This design was run with a modified .lib file in place of the original IHP SG13G2 PDK's. Gate delays, capacitances and power were changed (see the excerpt below), so these are not the results of the original IHP SG13G2. The PDK's .lef, .gds and wire RC files are unchanged.

[src/rtl/instr_decoder_pkg.sv]
// instr_decoder_pkg: register IDs, instruction classes, trap states and the
// monitor-trap NOP sequence shared by the decoder and its trap FSM.
package instr_decoder_pkg;
    localparam int REG_X0 = 0;
    localparam int REG_X1 = 1;
    localparam int REG_Y0 = 2;
    localparam int REG_Y1 = 3;
    localparam int REG_R  = 4;
    localparam int REG_M  = 5;
    localparam int REG_I  = 6;
    localparam int REG_DM = 7;
    localparam int REG_O  = 8;
    // Field code 4 reads r as a source but writes o as a destination.
    localparam int FLD_RO = 4;
    localparam logic [3:0] SRC_NONE  = 4'd8;
    localparam logic [3:0] SRC_SELF  = 4'd9;
    localparam logic [3:0] SRC_RESET = 4'd10;

    typedef enum logic [2:0] {CLS_LOAD, CLS_MOVE, CLS_ALU, CLS_JUMP, CLS_CJUMP} instr_class_t;
    typedef enum logic [1:0] {T_IDLE, T_S1, T_S2, T_S3} trap_state_t;

    localparam logic [3:0][7:0] NOP_SEQ = {8'hDF, 8'hD8, 8'hCF, 8'hC8};

    function automatic instr_class_t classify(input logic [7:0] i);
        return !i[7] ? CLS_LOAD : !i[6] ? CLS_MOVE : !i[5] ? CLS_ALU : !i[4] ? CLS_JUMP : CLS_CJUMP;
    endfunction

    function automatic logic [8:0] reg_bit(input int id);
        return 9'(1) << id;
    endfunction
endpackage

[src/rtl/instr_decoder_p_trap.sv]
// monitor_trap_fsm: tracks the NOP trap sequence over live instructions and
// emits a one-cycle jump_to_monitor pulse plus a saturating trap count.
module monitor_trap_fsm
    import instr_decoder_pkg::*;
#(
    parameter int TRAP_LEN = 4,
    parameter int CNT_W    = 8
) (
    input  logic             clk,
    input  logic             sync_reset,
    input  logic [7:0]       ir,
    input  logic             ir_valid,
    input  logic             hold,
    output logic             jump_to_monitor,
    output logic [CNT_W-1:0] trap_count
);
    trap_state_t state;
    logic match;
    logic done;
    trap_state_t restart;

    assign match   = ir == NOP_SEQ[state];
    assign done    = match && (int'(state) + 1 == TRAP_LEN);
    // A broken sequence may itself be the start of a new one.
    assign restart = (ir == NOP_SEQ[0] && TRAP_LEN > 1) ? T_S1 : T_IDLE;

    always_ff @(posedge clk) begin
        if (sync_reset) begin
            state           <= T_IDLE;
            jump_to_monitor <= 1'b0;
            trap_count      <= '0;
        end else if (!hold) begin
            jump_to_monitor <= ir_valid && done;
            if (ir_valid) begin
                state <= done ? T_IDLE : match ? trap_state_t'(state + 2'd1) : restart;
                if (done && trap_count != '1) trap_count <= trap_count + 1'b1;
            end
        end
    end
endmodule

[src/rtl/instr_decoder_p.sv]
// instr_decoder_p: registers the fetched instruction under valid/hold, flushes
// the slot after a taken jump and decodes datapath selects and register enables.
module instr_decoder_p
    import instr_decoder_pkg::*;
#(
    parameter int TRAP_LEN     = 4,
    parameter int FLUSH_ON_JMP = 1,
    parameter int CNT_W        = 8
) (
    input  logic             clk,
    input  logic             sync_reset,
    input  logic [7:0]       next_instr,
    input  logic             instr_valid,
    input  logic             hold,
    input  logic             alu_nz,
    output logic [7:0]       ir,
    output logic             ir_valid,
    output logic             jmp,
    output logic             jmp_nz,
    output logic [3:0]       ir_nibble,
    output logic             i_sel,
    output logic             x_sel,
    output logic             y_sel,
    output logic [3:0]       source_sel,
    output logic [8:0]       reg_en,
    output logic             jump_to_monitor,
    output logic [CNT_W-1:0] trap_count
);
    instr_class_t cls;
    logic flush;
    logic is_ld;
    logic is_mv;
    logic is_alu;
    int ld_dst;
    int mv_dst;
    int src;
    logic [8:0] ld_en;
    logic [8:0] mv_en;
    logic [3:0] mv_sel;

    assign flush = FLUSH_ON_JMP != 0 && ir_valid && (jmp || (jmp_nz && alu_nz));

    always_ff @(posedge clk) begin
        if (sync_reset) begin
            ir       <= 8'h00;
            ir_valid <= 1'b0;
        end else if (!hold) begin
            ir       <= next_instr;
            ir_valid <= instr_valid && !flush;
        end
    end

    assign cls    = classify(ir);
    assign is_ld  = ir_valid && cls == CLS_LOAD;
    assign is_mv  = ir_valid && cls == CLS_MOVE;
    assign is_alu = ir_valid && cls == CLS_ALU;
    assign ld_dst = int'(ir[6:4]);
    assign mv_dst = int'(ir[5:3]);
    assign src    = int'(ir[2:0]);

    assign ld_en = ld_dst == REG_DM ? reg_bit(REG_DM) | reg_bit(REG_I)
                 : ld_dst == FLD_RO ? reg_bit(REG_O) : reg_bit(ld_dst);
    assign mv_en = (mv_dst == FLD_RO && src == REG_I) ? reg_bit(REG_O)
                 : (mv_dst == REG_DM || (src == REG_DM && mv_dst != REG_I)) ? reg_bit(mv_dst) | reg_bit(REG_I)
                 : mv_dst == FLD_RO ? reg_bit(REG_O) : reg_bit(mv_dst);
    assign mv_sel = (src == FLD_RO && mv_dst == FLD_RO) ? 4'(FLD_RO)
                  : src == mv_dst ? SRC_SELF : {1'b0, ir[2:0]};

    assign ir_nibble  = ir[3:0];
    assign jmp        = !sync_reset && ir_valid && cls == CLS_JUMP;
    assign jmp_nz     = !sync_reset && ir_valid && cls == CLS_CJUMP;
    assign i_sel      = !sync_reset && !((is_ld && ld_dst == REG_I) || (is_mv && mv_dst == REG_I));
    assign x_sel      = !sync_reset && ir[4];
    assign y_sel      = !sync_reset && ir[3];
    assign source_sel = sync_reset ? SRC_RESET : is_mv ? mv_sel : SRC_NONE;
    assign reg_en     = sync_reset ? 9'h1FF : is_ld ? ld_en : is_mv ? mv_en : is_alu ? reg_bit(REG_R) : 9'h000;

    monitor_trap_fsm #(.TRAP_LEN(TRAP_LEN), .CNT_W(CNT_W)) u_trap (
        .clk(clk),
        .sync_reset(sync_reset),
        .ir(ir),
        .ir_valid(ir_valid),
        .hold(hold),
        .jump_to_monitor(jump_to_monitor),
        .trap_count(trap_count)
    );
endmodule

[config.mk]
export PLATFORM = ihp-sg13g2
export DESIGN_NAME = instr_decoder_p
export DESIGN_NICKNAME = d
export VERILOG_FILES = /design/src/rtl/instr_decoder_pkg.sv /design/src/rtl/instr_decoder_p_trap.sv /design/src/rtl/instr_decoder_p.sv
export SDC_FILE = /design/constraint.sdc
export NUM_CORES = 1
export LEC_CHECK = 0
export BUFFER_PORTS_ARGS = -buffer_cell sg13g2_buf_1
export CORE_MARGIN = 20
export CORE_UTILIZATION = 48
export DETAILED_ROUTE_END_ITERATION = 8
export GPL_ROUTABILITY_DRIVEN = 0
export LIB_FILES = /design/modified/sg13g2_stdcell_typ_1p20V_25C.lib
export PLACE_DENSITY = 0.82
export SLEW_MARGIN = 10
export SYNTH_ARGS = -nofsm -noshare
export SYNTH_HDL_FRONTEND = slang
export SYNTH_SLANG_ARGS = --single-unit
[constraint.sdc]
create_clock -name clk -period 3.1 [get_ports clk]
set_input_delay 0.62 -clock clk [delete_from_list [all_inputs] [get_ports clk]]
set_output_delay 0.62 -clock clk [all_outputs]
set_load 0.03 [all_outputs]
[ihp-sg13g2_excerpts/config.mk]
# From ihp-sg13g2/config.mk (excerpt)
# The design's config.mk overrides what is set with ?=.
export DONT_USE_CELLS += \
sg13g2_lgcp_1 \
sg13g2_sighold \
sg13g2_slgcp_1 \
sg13g2_dfrbp_2
export IO_PLACER_V ?= Metal2
export IO_PLACER_H ?= Metal3
export MIN_ROUTING_LAYER    ?= Metal2
export MAX_ROUTING_LAYER    ?= Metal5
[ihp-sg13g2_excerpts/tech.lef]
# From ihp-sg13g2/lef/sg13g2_tech.lef (excerpt)
LAYER Metal2
  TYPE ROUTING ;
  DIRECTION VERTICAL ;
  PITCH 0.48 ;
  WIDTH 0.20 ;
END Metal2
LAYER Metal3
  TYPE ROUTING ;
  DIRECTION HORIZONTAL ;
  PITCH 0.42 ;
  WIDTH 0.20 ;
END Metal3
LAYER Metal4
  TYPE ROUTING ;
  DIRECTION VERTICAL ;
  PITCH 0.48 ;
  WIDTH 0.20 ;
END Metal4
LAYER Metal5
  TYPE ROUTING ;
  DIRECTION HORIZONTAL ;
  PITCH 0.42 ;
  WIDTH 0.20 ;
END Metal5
# From ihp-sg13g2/lef/sg13g2_stdcell.lef (excerpt)
SITE CoreSite
  CLASS CORE ;
  SIZE 0.48 BY 3.78 ;
END CoreSite
[ihp-sg13g2_excerpts/setRC.tcl]
# From ihp-sg13g2/setRC.tcl (excerpt)
# kohm/um and pF/um, for estimates until the routed wires are extracted.
set_layer_rc -layer Metal2 -resistance 2.53519E-03 -capacitance 1.69121E-04
set_layer_rc -layer Metal3 -resistance 1.54329E-03 -capacitance 1.82832E-04
set_layer_rc -layer Metal4 -resistance 6.31424E-04 -capacitance 1.66454E-04
set_layer_rc -layer Metal5 -resistance 6.84051E-04 -capacitance 8.57431E-05
set_wire_rc -signal -resistance 2.07259E-03 -capacitance 1.73072E-04
set_wire_rc -clock -resistance 2.48603E-03 -capacitance 1.44812E-04
[ihp-sg13g2_excerpts/modified/cells.lib]
/* Modified .lib (not the original IHP SG13G2 values) */
/* An excerpt, not the whole library; the values are the modified ones that the flow read. Cells:
   for some kinds of gate, the type with the most total area after synthesis of run 1. It also
   covers part of the worst setup path after layout of run 1. Delay tables are given for some arcs
   of that path, cut to the rows and columns near its slews and loads. Where several tables fit an
   arc's edges, the slowest sets its delay; tables that set no delay on this path are left out.
   Further tables are examples, with their first few index points only. Everything else is left out.
   */
/* /design/modified/sg13g2_stdcell_typ_1p20V_25C.lib (modified) */
library (sg13g2_stdcell_typ_1p20V_25C) {
  delay_model : table_lookup;
  capacitive_load_unit (1,pf);
  leakage_power_unit : "1pW";
  time_unit : "1ns";
  voltage_unit : "1V";
  nom_voltage : 1.2;
  power_lut_template (POWER_7x7ds1) {
    variable_1 : input_transition_time;
    variable_2 : total_output_net_capacitance;
  }
  lu_table_template (TIMING_DELAY_7x7ds1) {
    variable_1 : input_net_transition;
    variable_2 : total_output_net_capacitance;
  }
  power_lut_template (passive_POWER_7x1ds1) {
    variable_1 : input_transition_time;
  }
  cell (sg13g2_a21oi_1) {
    area : 9.072;
    cell_leakage_power : 77.8444;
    pin (Y) {
      direction : "output";
      function : "!((A1*A2)+B1)";
    }
    pin (A1) {
      direction : "input";
      capacitance : 0.00265225;
    }
    pin (A2) {
      direction : "input";
      capacitance : 0.00268355;
    }
    pin (B1) {
      direction : "input";
      capacitance : 0.0025329;
    }
  }
  cell (sg13g2_a221oi_1) {
    area : 14.5152;
    pin (Y) {
      direction : "output";
      function : "!((A1*A2)+(B1*B2)+C1)";
      timing () {
        related_pin : "B1";
        timing_sense : negative_unate;
        timing_type : combinational;
        when : "(A1 * !A2 * B2 * !C1)";
        cell_rise (TIMING_DELAY_7x7ds1) {
          index_1 ("0.0186, 0.0966, 0.174");
          index_2 ("0.001, 0.0234, 0.039");
          values ( \
            "0.135519, 0.420649, 0.615978", \
            "0.173389, 0.462849, 0.659025", \
            "0.201052, 0.499722, 0.696391" \
          );
        }
      }
    }
    pin (A1) {
      direction : "input";
      capacitance : 0.00261056;
    }
    pin (A2) {
      direction : "input";
      capacitance : 0.00264217;
    }
    pin (B1) {
      direction : "input";
      capacitance : 0.00257359;
    }
    pin (B2) {
      direction : "input";
      capacitance : 0.00265812;
    }
    pin (C1) {
      direction : "input";
      capacitance : 0.00251319;
    }
  }
  cell (sg13g2_and4_1) {
    area : 14.5152;
    cell_leakage_power : 92.6645;
    pin (X) {
      direction : "output";
      function : "(A*B*C*D)";
      timing () {
        related_pin : "A";
        timing_sense : positive_unate;
        timing_type : combinational;
        cell_rise (TIMING_DELAY_7x7ds1) {
          index_1 ("0.0186, 0.0966, 0.174");
          index_2 ("0.001, 0.0234, 0.039");
          values ( \
            "0.17295, 0.298908, 0.368171", \
            "0.218667, 0.345668, 0.414808", \
            "0.256006, 0.3844, 0.454001" \
          );
        }
      }
    }
    pin (A) {
      direction : "input";
      capacitance : 0.00170623;
    }
    pin (B) {
      direction : "input";
      capacitance : 0.00179697;
    }
    pin (C) {
      direction : "input";
      capacitance : 0.00179366;
    }
    pin (D) {
      direction : "input";
      capacitance : 0.00179939;
    }
  }
  cell (sg13g2_buf_1) {
    area : 7.2576;
    cell_leakage_power : 38.6109;
    pin (X) {
      direction : "output";
      function : "A";
      timing () {
        related_pin : "A";
        timing_sense : positive_unate;
        timing_type : combinational;
        cell_fall (TIMING_DELAY_7x7ds1) {
          index_1 ("0.0186, 0.0966");
          index_2 ("0.001, 0.0234, 0.039, 0.0648");
          values ( \
            "0.0548062, 0.112207, 0.148485, 0.208175", \
            "0.0889006, 0.147821, 0.184168, 0.243906" \
          );
        }
      }
    }
    pin (A) {
      direction : "input";
      capacitance : 0.00215022;
    }
  }
  cell (sg13g2_dfrbpq_1) {
    area : 48.9888;
    cell_leakage_power : 280.784;
    pin (Q) {
      direction : "output";
      function : "IQ";
      timing () {
        related_pin : "CLK";
        timing_sense : non_unate;
        timing_type : rising_edge;
        cell_fall (TIMING_DELAY_7x7ds1) {
          index_1 ("0.0186, 0.0966");
          index_2 ("0.001, 0.0234");
          values ( \
            "0.178971, 0.242577", \
            "0.222597, 0.286349" \
          );
        }
      }
    }
    pin (CLK) {
      direction : "input";
      capacitance : 0.00252041;
      internal_power () {
        rise_power (passive_POWER_7x1ds1) {
          index_1 ("0.0186, 0.0966, 0.174");
          values ( \
            "0.00872697, 0.0084218, 0.00844265" \
          );
        }
      }
    }
    pin (D) {
      direction : "input";
      capacitance : 0.00129185;
    }
    pin (RESET_B) {
      direction : "input";
      capacitance : 0.00462886;
    }
    ff (IQ,IQN) {
      clear : "RESET_B'";
      clocked_on : "CLK";
      next_state : "D";
    }
  }
  cell (sg13g2_inv_1) {
    area : 5.4432;
    cell_leakage_power : 22.6812;
    pin (Y) {
      direction : "output";
      function : "!(A)";
      timing () {
        related_pin : "A";
        timing_sense : negative_unate;
        timing_type : combinational;
        cell_rise (TIMING_DELAY_7x7ds1) {
          index_1 ("0.0186, 0.0966");
          index_2 ("0.001, 0.0234, 0.039");
          values ( \
            "0.0180969, 0.0747093, 0.112761", \
            "0.0350534, 0.112094, 0.151661" \
          );
        }
      }
    }
    pin (A) {
      direction : "input";
      capacitance : 0.00223661;
    }
  }
  cell (sg13g2_mux2_1) {
    area : 18.144;
    cell_leakage_power : 169.974;
    pin (X) {
      direction : "output";
      function : "(!S*A0)+(S*A1)";
      timing () {
        related_pin : "A0";
        timing_sense : positive_unate;
        timing_type : combinational;
        cell_rise (TIMING_DELAY_7x7ds1) {
          index_1 ("0.0186, 0.0966");
          index_2 ("0.001, 0.0234, 0.039");
          values ( \
            "0.0824283, 0.156109, 0.202423", \
            "0.119481, 0.193509, 0.239924" \
          );
        }
      }
    }
    pin (A0) {
      direction : "input";
      capacitance : 0.00236347;
    }
    pin (A1) {
      direction : "input";
      capacitance : 0.00245192;
    }
    pin (S) {
      direction : "input";
      capacitance : 0.00429276;
    }
  }
  cell (sg13g2_nand2_1) {
    area : 7.2576;
    cell_leakage_power : 52.8096;
    pin (Y) {
      direction : "output";
      function : "!(A*B)";
      internal_power () {
        related_pin : "B";
        rise_power (POWER_7x7ds1) {
          index_1 ("0.0186, 0.0966, 0.174");
          index_2 ("0.001, 0.0234, 0.039");
          values ( \
            "0.00151534, 0.00162995, 0.00161078", \
            "0.00139683, 0.0015242, 0.00152824", \
            "0.00148721, 0.0014763, 0.00150512" \
          );
        }
      }
    }
    pin (A) {
      direction : "input";
      capacitance : 0.00288593;
    }
    pin (B) {
      direction : "input";
      capacitance : 0.00297812;
    }
  }
  cell (sg13g2_nand3_1) {
    area : 9.072;
    pin (Y) {
      direction : "output";
      function : "!(A*B*C)";
      timing () {
        related_pin : "B";
        timing_sense : negative_unate;
        timing_type : combinational;
        cell_fall (TIMING_DELAY_7x7ds1) {
          index_1 ("0.0966, 0.174, 0.3294");
          index_2 ("0.001, 0.0234");
          values ( \
            "0.0769219, 0.216373", \
            "0.0935438, 0.246973", \
            "0.115956, 0.299271" \
          );
        }
      }
    }
    pin (A) {
      direction : "input";
      capacitance : 0.00287977;
    }
    pin (B) {
      direction : "input";
      capacitance : 0.00300949;
    }
    pin (C) {
      direction : "input";
      capacitance : 0.00297917;
    }
  }
  cell (sg13g2_nor2_1) {
    area : 7.2576;
    cell_leakage_power : 38.974;
    pin (Y) {
      direction : "output";
      function : "!(A+B)";
      timing () {
        related_pin : "A";
        timing_sense : negative_unate;
        timing_type : combinational;
        cell_fall (TIMING_DELAY_7x7ds1) {
          index_1 ("0.0186, 0.0966");
          index_2 ("0.001, 0.0234");
          values ( \
            "0.0226323, 0.0689936", \
            "0.046293, 0.110922" \
          );
        }
      }
      internal_power () {
        related_pin : "B";
        rise_power (POWER_7x7ds1) {
          index_1 ("0.0186, 0.0966");
          index_2 ("0.001, 0.0234");
          values ( \
            "0.00133116, 0.00158014", \
            "0.00128145, 0.00142919" \
          );
        }
      }
    }
    pin (A) {
      direction : "input";
      capacitance : 0.00231092;
    }
    pin (B) {
      direction : "input";
      capacitance : 0.00221849;
    }
  }
  cell (sg13g2_o21ai_1) {
    area : 9.072;
    cell_leakage_power : 59.5208;
    pin (Y) {
      direction : "output";
      function : "!((A1+A2)*B1)";
      timing () {
        related_pin : "A1";
        timing_sense : negative_unate;
        timing_type : combinational;
        cell_rise (TIMING_DELAY_7x7ds1) {
          index_1 ("0.0186, 0.0966, 0.174");
          index_2 ("0.001, 0.0234, 0.039");
          values ( \
            "0.0655047, 0.219154, 0.324364", \
            "0.0934413, 0.250911, 0.356399", \
            "0.111606, 0.27809, 0.383963" \
          );
        }
      }
    }
    pin (A1) {
      direction : "input";
      capacitance : 0.00262981;
    }
    pin (A2) {
      direction : "input";
      capacitance : 0.00260567;
    }
    pin (B1) {
      direction : "input";
      capacitance : 0.00250351;
    }
  }
  cell (sg13g2_or3_1) {
    area : 12.7008;
    cell_leakage_power : 42.673;
    pin (X) {
      direction : "output";
      function : "(A+B+C)";
      timing () {
        related_pin : "A";
        timing_sense : positive_unate;
        timing_type : combinational;
        cell_rise (TIMING_DELAY_7x7ds1) {
          index_1 ("0.0186, 0.0966, 0.174");
          index_2 ("0.001, 0.0234, 0.039");
          values ( \
            "0.0529362, 0.108402, 0.144244", \
            "0.0864624, 0.142251, 0.178061", \
            "0.109256, 0.16594, 0.201718" \
          );
        }
      }
    }
    pin (A) {
      direction : "input";
      capacitance : 0.00207538;
    }
    pin (B) {
      direction : "input";
      capacitance : 0.0020221;
    }
    pin (C) {
      direction : "input";
      capacitance : 0.00192246;
    }
  }
  cell (sg13g2_tiehi) {
    area : 7.2576;
    cell_leakage_power : 27.8717;
    pin (L_HI) {
      direction : "output";
      function : "1";
    }
  }
  cell (sg13g2_xnor2_1) {
    area : 14.5152;
    cell_leakage_power : 75.9591;
    pin (Y) {
      direction : "output";
      function : "!(A^B)";
      timing () {
        related_pin : "A";
        timing_sense : non_unate;
        timing_type : combinational;
        cell_rise (TIMING_DELAY_7x7ds1) {
          index_1 ("0.0186, 0.0966, 0.174");
          index_2 ("0.001, 0.0234, 0.039");
          values ( \
            "0.0647314, 0.221834, 0.328853", \
            "0.097506, 0.260114, 0.367566", \
            "0.117866, 0.293177, 0.401557" \
          );
        }
      }
    }
    pin (A) {
      direction : "input";
      capacitance : 0.00460987;
    }
    pin (B) {
      direction : "input";
      capacitance : 0.00417241;
    }
  }
}
# results with the modified .lib
---- Word level (Yosys, flattened, before mapping) ----
Cells that the tools add are included.
word-level totals
  bits in registers ....................... 20
  output and inout port bits .............. 40
cells by class
  reduce and logical (&&, ||, !) cells .... 29
  shift operators ......................... 2
  add/sub/neg operators ................... 3
  eq/ne operators ......................... 19
  mux-type cells .......................... 22
  bitwise gates (word level) .............. 1
  $lt $le $gt $ge ......................... 1
operator list
  cell                                                         count
  two-way mux 9 bit                                            8
  equality test 32 x 4 -> 1 bit (second input constant)        1
  logical AND 1 bit                                            20
  left shift 1 x 3 -> 9 bit (first input constant)             2
  binary-select mux 8 bit (select 2 bit)                       1
  two-way mux 4 bit                                            4
  equality test 3 x 2 -> 1 bit (second input constant)         5
  equality test 3 x 1 -> 1 bit (second input constant)         4
  equality test 3 bit (second input constant)                  4
  two-way mux 3 bit                                            4
  adder 8 x 1 -> 8 bit (second input constant)                 1
  equality test 8 bit                                          1
  equality test 8 bit (second input constant)                  1
  two-way mux 8 bit                                            1
  != test 8 bit (second input constant)                        1
  two-way mux 5 bit                                            1
  two-way mux 2 bit                                            2
  adder 2 x 1 -> 3 bit (second input constant)                 1
  equality test 3 bit                                          1
  zero test 1 bit                                              3
  zero test 3 bit                                              1
  logical OR 1 bit                                             3
  less-than comparator 2 x 3 -> 1 bit (second input constant)  1
  != test 3 x 2 -> 1 bit (second input constant)               1
  5 further kinds                                              5

---- Logic depth before layout (Yosys ltp) ----
Gate-level depths: netlist of run 1.
  depth in word-level cells ............... 11
  mapped depth ............................ 6

---- Cells and area by module ----
From an unflattened synthesis of run 1, not the netlist that was laid out.
unflattened totals
  cell total of the unflattened synthesis .. 196
  area total of the unflattened synthesis .. 2579.8 um2
by module, submodules not included
  module            cells each  instances  area an instance (um2)
  instr_decoder_p   121         1          1416.9
  monitor_trap_fsm  75          1          1162.9

---- Worst setup path after synthesis of run 1 ----
Ideal clock, no wire load.
  kind .................................... reg-to-output
  start point ............................. reg ir[6]
  end point ............................... out reg_en[6]
  cell stages (with the launch flop) ...... 5
  path buffers ............................ 0
  slack ................................... 0.923 ns
  arrival time ............................ 1.557 ns
  path through ............................ dfrbpq_1 -> nand3b_1 -> nor3_1 -> a221oi_1 -> nand3_1
on the way
  longest elaborated chain between the ends .. 7
  elaborated cells on any way between the ends .. 14
  those cells by class .................... eq/ne (3); shift (1); mux (7); reduce/logical (3)
ends and longest elaborated chain
  what                                RTL line                 source
  from (decl)                         instr_decoder_p.sv:16    output logic [7:0] ir,
  from (signal assigned)              instr_decoder_p.sv:48    ir <= next_instr;
  two-way mux 3 bit (2 in a row)      instr_decoder_pkg.sv:25  return !i[7] ? CLS_LOAD : !i[6] ? CLS_MOVE : !i[5] ? CLS_ALU : !i[4] ? CLS_JUMP : CLS_CJUMP;
  equality test 3 x 1 -> 1 bit        instr_decoder_p.sv:55    assign is_mv = ir_valid && cls == CLS_MOVE;
  logical AND 1 bit                   instr_decoder_p.sv:55
  two-way mux 9 bit                   instr_decoder_p.sv:76    assign reg_en = sync_reset ? 9'h1FF : is_ld ? ld_en : is_mv ? mv_en : is_alu ? reg_bit(REG_R) : 9'h000;
  two-way mux 9 bit (*) (2 in a row)  instr_decoder_p.sv:76
  to (decl)                           instr_decoder_p.sv:25    output logic [8:0] reg_en,
Mark *: on every way between the ends. The rest lies on a longest branch, timed or not.

---- Worst setup path in the final report of run 1 ----
  start point ............................. reg ir[5]
  end point ............................... out reg_en[6]
on the way
  longest elaborated chain between the ends .. 8
  elaborated cells on any way between the ends .. 25
  those cells by class .................... eq/ne (6); shift (2); mux (11); reduce/logical (6)
ends and longest elaborated chain
  what                                                                      RTL line
  two-way mux 3 bit / != test 3 x 2 -> 1 bit (equally long branches)        instr_decoder_pkg.sv:25, instr_decoder_p.sv:64
  two-way mux 3 bit / logical AND 1 bit (equally long branches)             instr_decoder_pkg.sv:25, instr_decoder_p.sv:64
  two-way mux 3 bit / logical OR 1 bit (equally long branches)              instr_decoder_pkg.sv:25, instr_decoder_p.sv:64
  equality test 3 x 1 -> 1 bit / two-way mux 9 bit (equally long branches)  instr_decoder_p.sv:55, instr_decoder_p.sv:64
  logical AND 1 bit / two-way mux 9 bit (equally long branches)             instr_decoder_p.sv:55, instr_decoder_p.sv:63
  two-way mux 9 bit                                                         instr_decoder_p.sv:76
  two-way mux 9 bit (*) (2 in a row)                                        instr_decoder_p.sv:76
Marks and branches as above.

---- The excerpt's cells in the synthesized netlist of run 1 ----
cells by type
  cell                           count  area of all instances (um2)
  dfrbpq_1                       20     979.8
  nand2_1                        21     152.4
  nor2_1                         19     137.9
  a21oi_1                        15     136.1
  mux2_1                         6      108.9
  o21ai_1                        11     99.8
  buf_1                          13     94.3
  nand3_1                        9      81.6
  inv_1                          13     70.8
  xnor2_1                        3      43.5
  a221oi_1                       2      29.0
  and4_1                         2      29.0
  or3_1                          2      25.4
  tiehi                          1      7.3
  types not in the excerpt (12)  54     538.8
  all cells                      191    2534.6

---- Cell delays on the worst setup path of the routed design of run 1 ----
Loads are pin plus wire capacitance. Wire resistance can move a delay away from a plain table lookup.
launch
  kind .................................... reg-to-output
  clock arrival at the launching flip-flop .. 0.1916 ns
arcs
  cell      timing arc  edge in and out  wire delay to the input (ns)  input slew (ns)  load (pF)  cell delay (ns)
  dfrbpq_1  CLK->Q      rise->fall       0.0000                        0.0394           0.0147     0.2295
  buf_1     A->X        fall->fall       0.0001                        0.0616           0.0264     0.1386
  buf_1     A->X        fall->fall       0.0004                        0.0915           0.0232     0.1449
  inv_1     A->Y        fall->rise       0.0003                        0.0821           0.0229     0.1033
  nor2_1    A->Y        rise->fall       0.0002                        0.0938           0.0118     0.0762
  a221oi_1  B1->Y       fall->rise       0.0002                        0.0529           0.0082     0.2438
  nand3_1   B->Y        rise->fall       0.0001                        0.2380           0.0033     0.1196
  buf_1     A->X        fall->fall       0.0000                        0.0762           0.0333     0.1612
end of the path
  arrival time ............................ 1.4105 ns
  required time ........................... 2.4800 ns
  slack ................................... 1.0695 ns

# results with the modified .lib
==> flow_summary.json, run 1 <==
{
  "max-cap-violations": 0,
  "setup.worst_path.end": "reg_en[6]",
  "die-area_um2": 12700,
  "r2r-start": "ir[1]",
  "mostFrequentLayoutCells": "buf_1 (68), nand2_1 (21), dfrbpq_1 (20), tiehi (20), nor2_1 (19)",
  "worst_pin_slew_ns": 0.273,
  "area.growth.synth_to_final_pct": 23.1,
  "yosys-top-cells-area": "dfrbpq_1 (39%), nand2_1 (6.0%), nor2_1 (5.4%)",
  "syn_inst": 191,
  "setup_tns_ns": 0,
  "drv_fanout": 0,
  "totalWireLength_um": 5460,
  "timing.final.max_slew_violations": 0,
  "io_pins": 53,
  "cts_hold_buf": 0,
  "cts_num_sinks": 20,
  "drtIter0Drc": 107,
  "relSlewSlack": 0.891,
  "grt_antenna_before_repair": 0,
  "ys_seq_area_frac": 0.387,
  "r2r_end": "u_trap.trap_count[6]",
  "power.density_nw_per_um2": 150,
  "ctsResizeCount": 0,
  "fp-row-count": 18,
  "skew_ns": 0.00723,
  "status": "finished, final reports clean",
  "grt_first_pass_wirelength_um": 8940,
  "ys_ff_latch": 20,
  "grt_overflow": 0,
  "cts_setup_buffers": 0,
  "syn_avg_cell_area_um2": 13.3,
  "dp_hpwl_um": 4450,
  "crit_required_ns": 2.48,
  "initial_core_util": 0.514,
  "grt_max_degree": 9,
  "cts_max_level": 2,
  "arrival_ns": 1.41,
  "worst_r2r_path_depth": 5,
  "crit_path_start": "ir[5]",
  "ir_drop_mv": 1.31,
  "clock_path_buffers": 2,
  "diodes": 0,
  "fmaxAchievable_mhz": 492,
  "drive_gt1_frac": 0.0187,
  "p_leak_nw": 59.5,
  "cts_made_buffers": 5,
  "die_h_um": 113,
  "root_buffer": "buf_4",
  "nFillCells": 273,
  "postRouteAntennaNets": 0,
  "cts_tree": "built",
  "hold_slack_ns": 0.356,
  "insertion_delay_ns": 0.19,
  "critPathLaunchType": "flop",
  "critPathMaxFanout": 7,
  "rsz0062_at_grt": "no",
  "vias": 1481,
  "setup.worst_path.class": "reg2out",
  "tapCellCount": 0,
  "finalHoldViolCount": 0,
  "finalSetupViolations": 0,
  "coreArea_um2": 4930,
  "dp_worst_setup_slack_ns": 1.18,
  "layout_min_cycle_time_ns": 2.03,
  "layout_commonest_cell": "buf_1",
  "io_buffers": 52,
  "worst_slack_ns": 1.07,
  "end_kind": "output pin",
  "via_per_inst": 5.53,
  "wl_per_cell_um": 20.4,
  "min_path_type": "reg2reg",
  "fin_nets": 283,
  "synth_cell_types": 26,
  "syn_area_um2": 2530,
  "yosys.area.top_type": "dfrbpq_1",
  "min_period_over_period": 0.655,
  "die_w_um": 113,
  "dr.pass1.iters": 4,
  "clk_pin_slew_ns": 0.04,
  "power_uw": 467,
  "r2r_slack_ns": 1.62,
  "synth_top_cell_area_share": 0.387,
  "first_global_vias": 1493,
  "grt_usage": 0.0629,
  "drc_errors": 0,
  "synthFlopType": "dfrbpq_1",
  "synth_warnings": 1
}
-- layout make-up --
cell class	instances	area, µm²	area share
Multi-Input combinational cell	142	1360	0.435
Sequential cell	20	980	0.314
Timing Repair Buffer	68	494	0.158
Tie cell	20	145	0.0465
Clock buffer	5	72.6	0.0233
Inverter	13	70.8	0.0227
-- synth_stat cells, drive strengths merged (5+ instances only) --
library cell	number
nand2	21
nor3	11
inv	13
buf	15
mux2	6
nand3	9
nor4	5
nand4	7
nor2	19
o21ai	11
a21oi	15
dfrbpq	20
nand2b	13
nor2b	8
-- critical path, cell delays in order (launching register included) --
cell and delay (ns):
dfrbpq_1 0.23, buf_1 0.14, buf_1 0.14, inv_1 0.10, nor2_1 0.08, a221oi_1 0.24, nand3_1 0.12, buf_1 0.16
-- flip-flops by register name, indices dropped and copies added, names as in the netlist --
name	cells
u_trap.state	2
u_trap.jump_to_monitor	1
ir	8
ir_valid	1
u_trap.trap_count	8
-- per-layer routing --
| layer | global-route usage | vias to the layer above | part of all wire | wire length [µm] |
|---|---|---|---|---|
| Metal5 | 0 | - | 0.00037 | 2 |
| Metal4 | 0 | 2 | 0.0086 | 47 |
| Metal3 | 0.0948 | 18 | 0.45 | 2460 |
| Metal2 | 0.166 | 661 | 0.54 | 2950 |
| Metal1 | - | 800 | - | - |
-- worst min path at each step --
stage,start,endpoint,slack [ns],cells past startpoint
2_1_floorplan,u_trap.state[0],u_trap.state[0],0.37,2
3_3_place_gp,u_trap.trap_count[7],u_trap.trap_count[7],0.34,2
3_5_place_dp,u_trap.trap_count[7],u_trap.trap_count[7],0.34,2
4_1_cts,u_trap.trap_count[7],u_trap.trap_count[7],0.36,2
5_1_grt,u_trap.trap_count[7],u_trap.trap_count[7],0.37,2
6_report,u_trap.trap_count[7],u_trap.trap_count[7],0.36,2
-- through the flow --
| stage | utilization | instances | cell area, µm² |
|---|---|---|---|
| 2_1_floorplan | - | 210 | 2670 |
| 3_3_place_gp | 0.618 | 263 | 3050 |
| 3_5_place_dp | 0.618 | 263 | 3050 |
| 4_1_cts | 0.633 | 268 | 3120 |
| 5_1_grt | 0.633 | 268 | 3120 |
| 6_report | 0.633 | 268 | 3120 |
-- cells by family (layout without fill, tap and decap cells) --
family / Yosys count / in the layout / synth area share
AOI/OAI and AO/OA: 31 / 31 / 0.118
DFF: 20 / 20 / 0.387
and+or+nand+nor: 102 / 102 / 0.358
muxes: 6 / 6 / 0.0430
other: 1 / 20 / 0.00286
xor gates and xnor gates: 3 / 3 / 0.0172
buffers and inverters: 28 / 86 / 0.0744
-- power by group --
| part | switching, mW | internal [mW] |
|---|---|---|
| sequential | 0.00574 | 0.281 |
| combinational | 0.0448 | 0.0196 |
| clock | 0.0502 | 0.0662 |
| total | 0.101 | 0.367 |
Power figures use the tool's default switching activity.
==> run 2, diff against run 1 <==
Settings changed: ABC_AREA set to 1.
Clock period 3.1 ns to 2.1 ns, I/O delays scaled along.
# results with the modified .lib
==> run 2 against run 1 <==
  * Clock-buffer cell count unchanged
  * Via count down 0.74%
  * Combinational power up 63%
  * Hold slack better by 0.017 ns
  * Power up 51%
==> flow_summary.json, run 2 <==
{
  "status": "finished, final reports clean",
  "clock_path_buffers": 2,
  "metal3_usage": 0.0906,
  "via_per_inst": 5.07,
  "arrival_ns": 1.32,
  "syn_inst": 215,
  "die_h_um": 114,
  "ys_ff_latch": 20,
  "fmaxAchievable_mhz": 576,
  "die_w_um": 114,
  "metal4_usage": 0,
  "layout_commonest_cell": "buf_1",
  "syn_avg_cell_area_um2": 12.1,
  "grt_antenna_before_repair": 0,
  "grt_overflow": 0,
  "synth.most_common_cell": "nor2_1",
  "dp_cells": 285,
  "min_path_type": "reg2reg",
  "grt_usage": 0.0608,
  "synth_top_cell_area_share": 0.376,
  "yosys.area.top_type": "dfrbpq_1",
  "max-cap-violations": 0,
  "finalHoldViolCount": 0,
  "relSlewSlack": 0.903,
  "critPathLaunchType": "flop",
  "tapCellCount": 0,
  "initial_core_util": 0.521,
  "wl_per_cell_um": 18.4,
  "coreArea_um2": 5000,
  "synth_cell_types": 21,
  "fin_cells": 290,
  "dr.pass1.iters": 4,
  "area.growth.synth_to_final_pct": 22.2,
  "placed_area_um2": 3110,
  "die-area_um2": 12900,
  "skew_ns": 0.00369,
  "power_uw": 706,
  "cts_tree": "built",
  "multi_input_area_um2": 1350,
  "dp_hpwl_um": 4440,
  "regArea_um2": 980,
  "min_period_over_period": 0.826,
  "use_metal2": 0.162,
  "worst_slack_ns": 0.365,
  "drv_fanout": 0,
  "ys_seq_area_frac": 0.376,
  "fin_nets": 305,
  "cts_max_level": 2,
  "p_leak_nw": 57.5,
  "stdcell_area_um2": 3180,
  "end_kind": "output pin",
  "rsz0062_at_grt": "no",
  "postRouteAntennaNets": 0,
  "totalWireLength_um": 5340,
  "synth_warnings": 1,
  "cts_made_buffers": 5,
  "busiest_layer": "Metal2",
  "diodes": 0,
  "first_global_vias": 1430,
  "io_buffers": 52,
  "cts_num_sinks": 20,
  "clk_pin_slew_ns": 0.04,
  "layout_min_cycle_time_ns": 1.74,
  "critPathMaxFanout": 8,
  "cts_hold_buf": 0,
  "reg_top3": "ir x8, u_trap.trap_count x8, u_trap.state x2",
  "power.density_nw_per_um2": 222,
  "setup_tns_ns": 0,
  "dp_worst_setup_slack_ns": 0.532,
  "root_buffer": "buf_4",
  "postLayoutCoreUtil": 0.637,
  "worst_pin_slew_ns": 0.244,
  "setup.worst_path.class": "reg2out",
  "syn_area_um2": 2610,
  "hold_slack_ns": 0.373,
  "ir_drop_mv": 3.28,
  "crit_required_ns": 1.68,
  "io_pins": 53,
  "timing.final.max_slew_violations": 0,
  "insertion_delay_ns": 0.19,
  "drive_gt1_frac": 0.0931,
  "finalSetupViolations": 0,
  "fp-row-count": 18,
  "drtIter0Drc": 65,
  "mostFrequentLayoutCells": "buf_1 (59), nor2_1 (35), inv_1 (34)",
  "drc_errors": 0,
  "cts_setup_buffers": 0,
  "synthFlopType": "dfrbpq_1",
  "grt_max_degree": 9,
  "ctsResizeCount": 0,
  "grt_first_pass_wirelength_um": 8650,
  "nFillCells": 293,
  "yosys-top-cells-area": "dfrbpq_1 (38%), nor2_1 (9.7%), inv_1 (7.1%)",
  "vias": 1470,
  "synth_common_cells": "nor2_1 (35), inv_1 (34), nand2_1 (23)"
}
## run 2: changes by cell type in the layout (fill, tap and decap cells not counted), sizes merged, moves of 6 or more
cell	previous run	this run
nand2b	13	0
mux2	6	0
nand4	7	0
inv	13	37
nor2	19	44
buf	73	64
o21ai	11	19
nand2	21	29
nor3	11	17
## run 2: cell type report
| type | instances | share of cell area |
|---|---|---|
| Sequential cell | 20 | 0.308 |
| Inverter | 37 | 0.0661 |
| Timing Repair Buffer | 59 | 0.134 |
| Multi-Input combinational cell | 149 | 0.423 |
| Tie cell | 20 | 0.0456 |
| Clock buffer | 5 | 0.0228 |
## run 2: critical path: stages, from the launching register on
cell and delay, ns:
dfrbpq_1 0.31, inv_2 0.06, nor2_1 0.13, nor2_1 0.08
nor3_2 0.11, inv_2 0.06, nor2_2 0.08, nand3b_1 0.09
nand3_1 0.05, buf_1 0.16
## run 2: routing by layer
layer	share of wire	up-vias	wire length, µm
Metal5	0	-	0
Metal1	-	819	-
Metal2	0.56	628	3000
Metal4	0.014	0	74
Metal3	0.42	23	2260
## run 2: cells by family after synthesis
logic type | share of synthesized area
AND/OR/NAND/NOR | 0.367
buffers and inverters | 0.104
AO/OA/AOI/OAI | 0.111
flip-flops | 0.376
XOR/XNOR | 0.0390
other | 0.00279
## run 2: final timing paths
path	startpoint	to	slack, ns	cells past startpoint
worst max register to register	ir[3]	u_trap.trap_count[7]	0.88	10
worst min-delay path	u_trap.jump_to_monitor	u_trap.jump_to_monitor	0.37	2
worst max-delay path	ir[4]	reg_en[8]	0.36	9
worst min register to register	u_trap.jump_to_monitor	u_trap.jump_to_monitor	0.37	2
## run 2: power by group
group	internal, mW	total, mW	switching (mW)
Sequential	0.417	0.428	0.0112
Clock	0.0978	0.174	0.0761
Combinational	0.0293	0.105	0.0753
==> run 3, diff against run 2 <==
Clock period 2.1 ns to 1.6 ns, I/O delays scaled along.
# results with the modified .lib
==> run 3 against run 2 <==
  * Hold slack worse by 0.059 ns
  * Largest cell class unchanged
  * Final cell count is 0.69% higher
  * Via count is 2.0% higher
  * Core utilization is 0.91 points higher
  * Clock power is 31% higher
  * Sequential power is 32% higher
  * Clock skew hardly changed
  * Register-to-register slack worse by 0.54 ns
  * Non-clock buffer count is 2 higher
  * Wire length is 4.1% higher
  * Setup slack worse by 0.25 ns
==> flow_summary.json, run 3 (synthesis gave the netlist of run 2 again) <==
{
  "placed_area_um2": 3130,
  "nFillCells": 285,
  "fmaxAchievable_mhz": 672,
  "via_per_inst": 5.13,
  "grt_max_degree": 9,
  "crit_top_cell": "nor2_2",
  "mostFrequentLayoutCells": "buf_1 (52), inv_1 (34), nor2_1 (34)",
  "status": "finished, final reports clean",
  "power.density_nw_per_um2": 289,
  "metal3_usage": 0.0941,
  "initial_core_util": 0.521,
  "max-cap-violations": 0,
  "cts_num_sinks": 20,
  "fp-row-count": 18,
  "io_pins": 53,
  "grt_first_pass_wirelength_um": 9080,
  "r2r_slack_ns": 0.34,
  "totalWireLength_um": 5560,
  "skew_ns": 0.00346,
  "grt_usage": 0.0628,
  "cts_setup_buffers": 0,
  "drive_gt1_frac": 0.137,
  "p_leak_nw": 57.0,
  "finalHoldViolCount": 0,
  "busiest_layer": "Metal2",
  "min_period_over_period": 0.929,
  "clock_path_buffers": 2,
  "rsz0062_at_grt": "no",
  "crit_required_ns": 1.28,
  "layout_min_cycle_time_ns": 1.49,
  "metal4_usage": 0,
  "timing.final.max_slew_violations": 0,
  "area.growth.synth_to_final_pct": 24.0,
  "cts_tree": "built",
  "grt_overflow": 0,
  "finalSetupViolations": 0,
  "stdcell_area_um2": 3230,
  "dp_hpwl_um": 4620,
  "setup.worst_path.end": "reg_en[2]",
  "die-area_um2": 12900,
  "r2r-start": "ir[3]",
  "reg_top3": "ir x8, u_trap.trap_count x8, u_trap.state x2",
  "min_path_type": "in2reg",
  "die_w_um": 114,
  "tapCellCount": 0,
  "insertion_delay_ns": 0.19,
  "cp_cell_sequence": "nor2_2 > nor2_1 > nor3_2 > inv_2 > nor2_2 > nand2_1 > nand3_1 > buf_1",
  "first_global_vias": 1533,
  "r2r_end": "u_trap.trap_count[7]",
  "setup.worst_path.class": "reg2out",
  "arrival_ns": 1.17,
  "power_uw": 933,
  "io_buffers": 52,
  "slowest_stage": "dfrbpq_2",
  "die_h_um": 114,
  "crit_path_start": "ir[4]",
  "worst_r2r_path_depth": 10,
  "drtIter0Drc": 53,
  "grt_antenna_before_repair": 0,
  "cts_made_buffers": 5,
  "worst_pin_slew_ns": 0.240,
  "critPathLaunchType": "flop",
  "dr.pass1.iters": 4,
  "vias": 1499,
  "root_buffer": "buf_4",
  "layout_commonest_cell": "buf_1",
  "setup_tns_ns": 0,
  "diodes": 0,
  "drv_fanout": 0,
  "critPathMaxFanout": 8,
  "relSlewSlack": 0.904,
  "postRouteAntennaNets": 0,
  "wl_per_cell_um": 19.0,
  "use_metal2": 0.166,
  "fin_cells": 292,
  "end_kind": "output pin",
  "ir_drop_mv": 2.34,
  "coreArea_um2": 5000,
  "fin_nets": 307,
  "dp_cells": 287,
  "cp_slowest_stage_delay_ns": 0.26,
  "cts_max_level": 2,
  "drc_errors": 0,
  "clk_pin_slew_ns": 0.04
}
-- run 3: cell count changes in the layout (fill, tap and decap cells not counted), sizes merged --
cell,before,now
buf,64,66
-- run 3: per-stage QoR --
step	hold slack, ns	util	setup slack [ns]
floorplan	0.337	-	0.128
global placement	0.352	0.626	0.266
detailed placement	0.355	0.626	0.207
CTS	0.309	0.641	0.0489
global route	0.321	0.646	0.00114
finish	0.314	0.646	0.113
-- run 3: what timing repair did --
item / in CTS / in global routing
pin swaps: 0 / 0
setup endpoints to repair: 2 / 11
hold buffers: 0 / 0
gates resized for setup: 1 / 12
-- run 3: how the worst min path moves through the flow --
stage | start | end | slack (ns) | cells past startpoint
global placement | u_trap.trap_count[7] | u_trap.trap_count[7] | 0.35 | 4
detailed placement | u_trap.trap_count[7] | u_trap.trap_count[7] | 0.36 | 4
global route | next_instr[7] | ir[7] | 0.32 | 3
CTS | next_instr[0] | ir[0] | 0.31 | 3
floorplan | u_trap.state[1] | u_trap.state[1] | 0.34 | 2
finish | next_instr[0] | ir[0] | 0.31 | 3
-- run 3: per-layer routing --
metal / routed length (µm) / share of wire
Metal3: 2320 / 0.42
Metal2: 3120 / 0.56
Metal5: 0 / 0
Metal4: 125 / 0.022
-- run 3: critical path, delay by kind of cell (launching register included) --
kind,cells,cell delay [ns]
buf+inv,2,0.22
simple gates,6,0.50
flops,1,0.26
-- run 3: power breakdown --
group / switching, mW / internal [mW] / total, mW
clock network: 0.0992 / 0.128 / 0.228
registers: 0.0147 / 0.548 / 0.563
logic: 0.100 / 0.0422 / 0.142
total: 0.214 / 0.718 / 0.933
-- run 3: layout make-up --
cell class | instances | area (µm²) | share of cell area
Multi-Input combinational cell | 149 | 1360 | 0.421
Sequential cell | 20 | 983 | 0.304
Timing Repair Buffer | 61 | 459 | 0.142
Inverter | 37 | 210 | 0.0652
Tie cell | 20 | 145 | 0.0449
Clock buffer | 5 | 72.6 | 0.0225
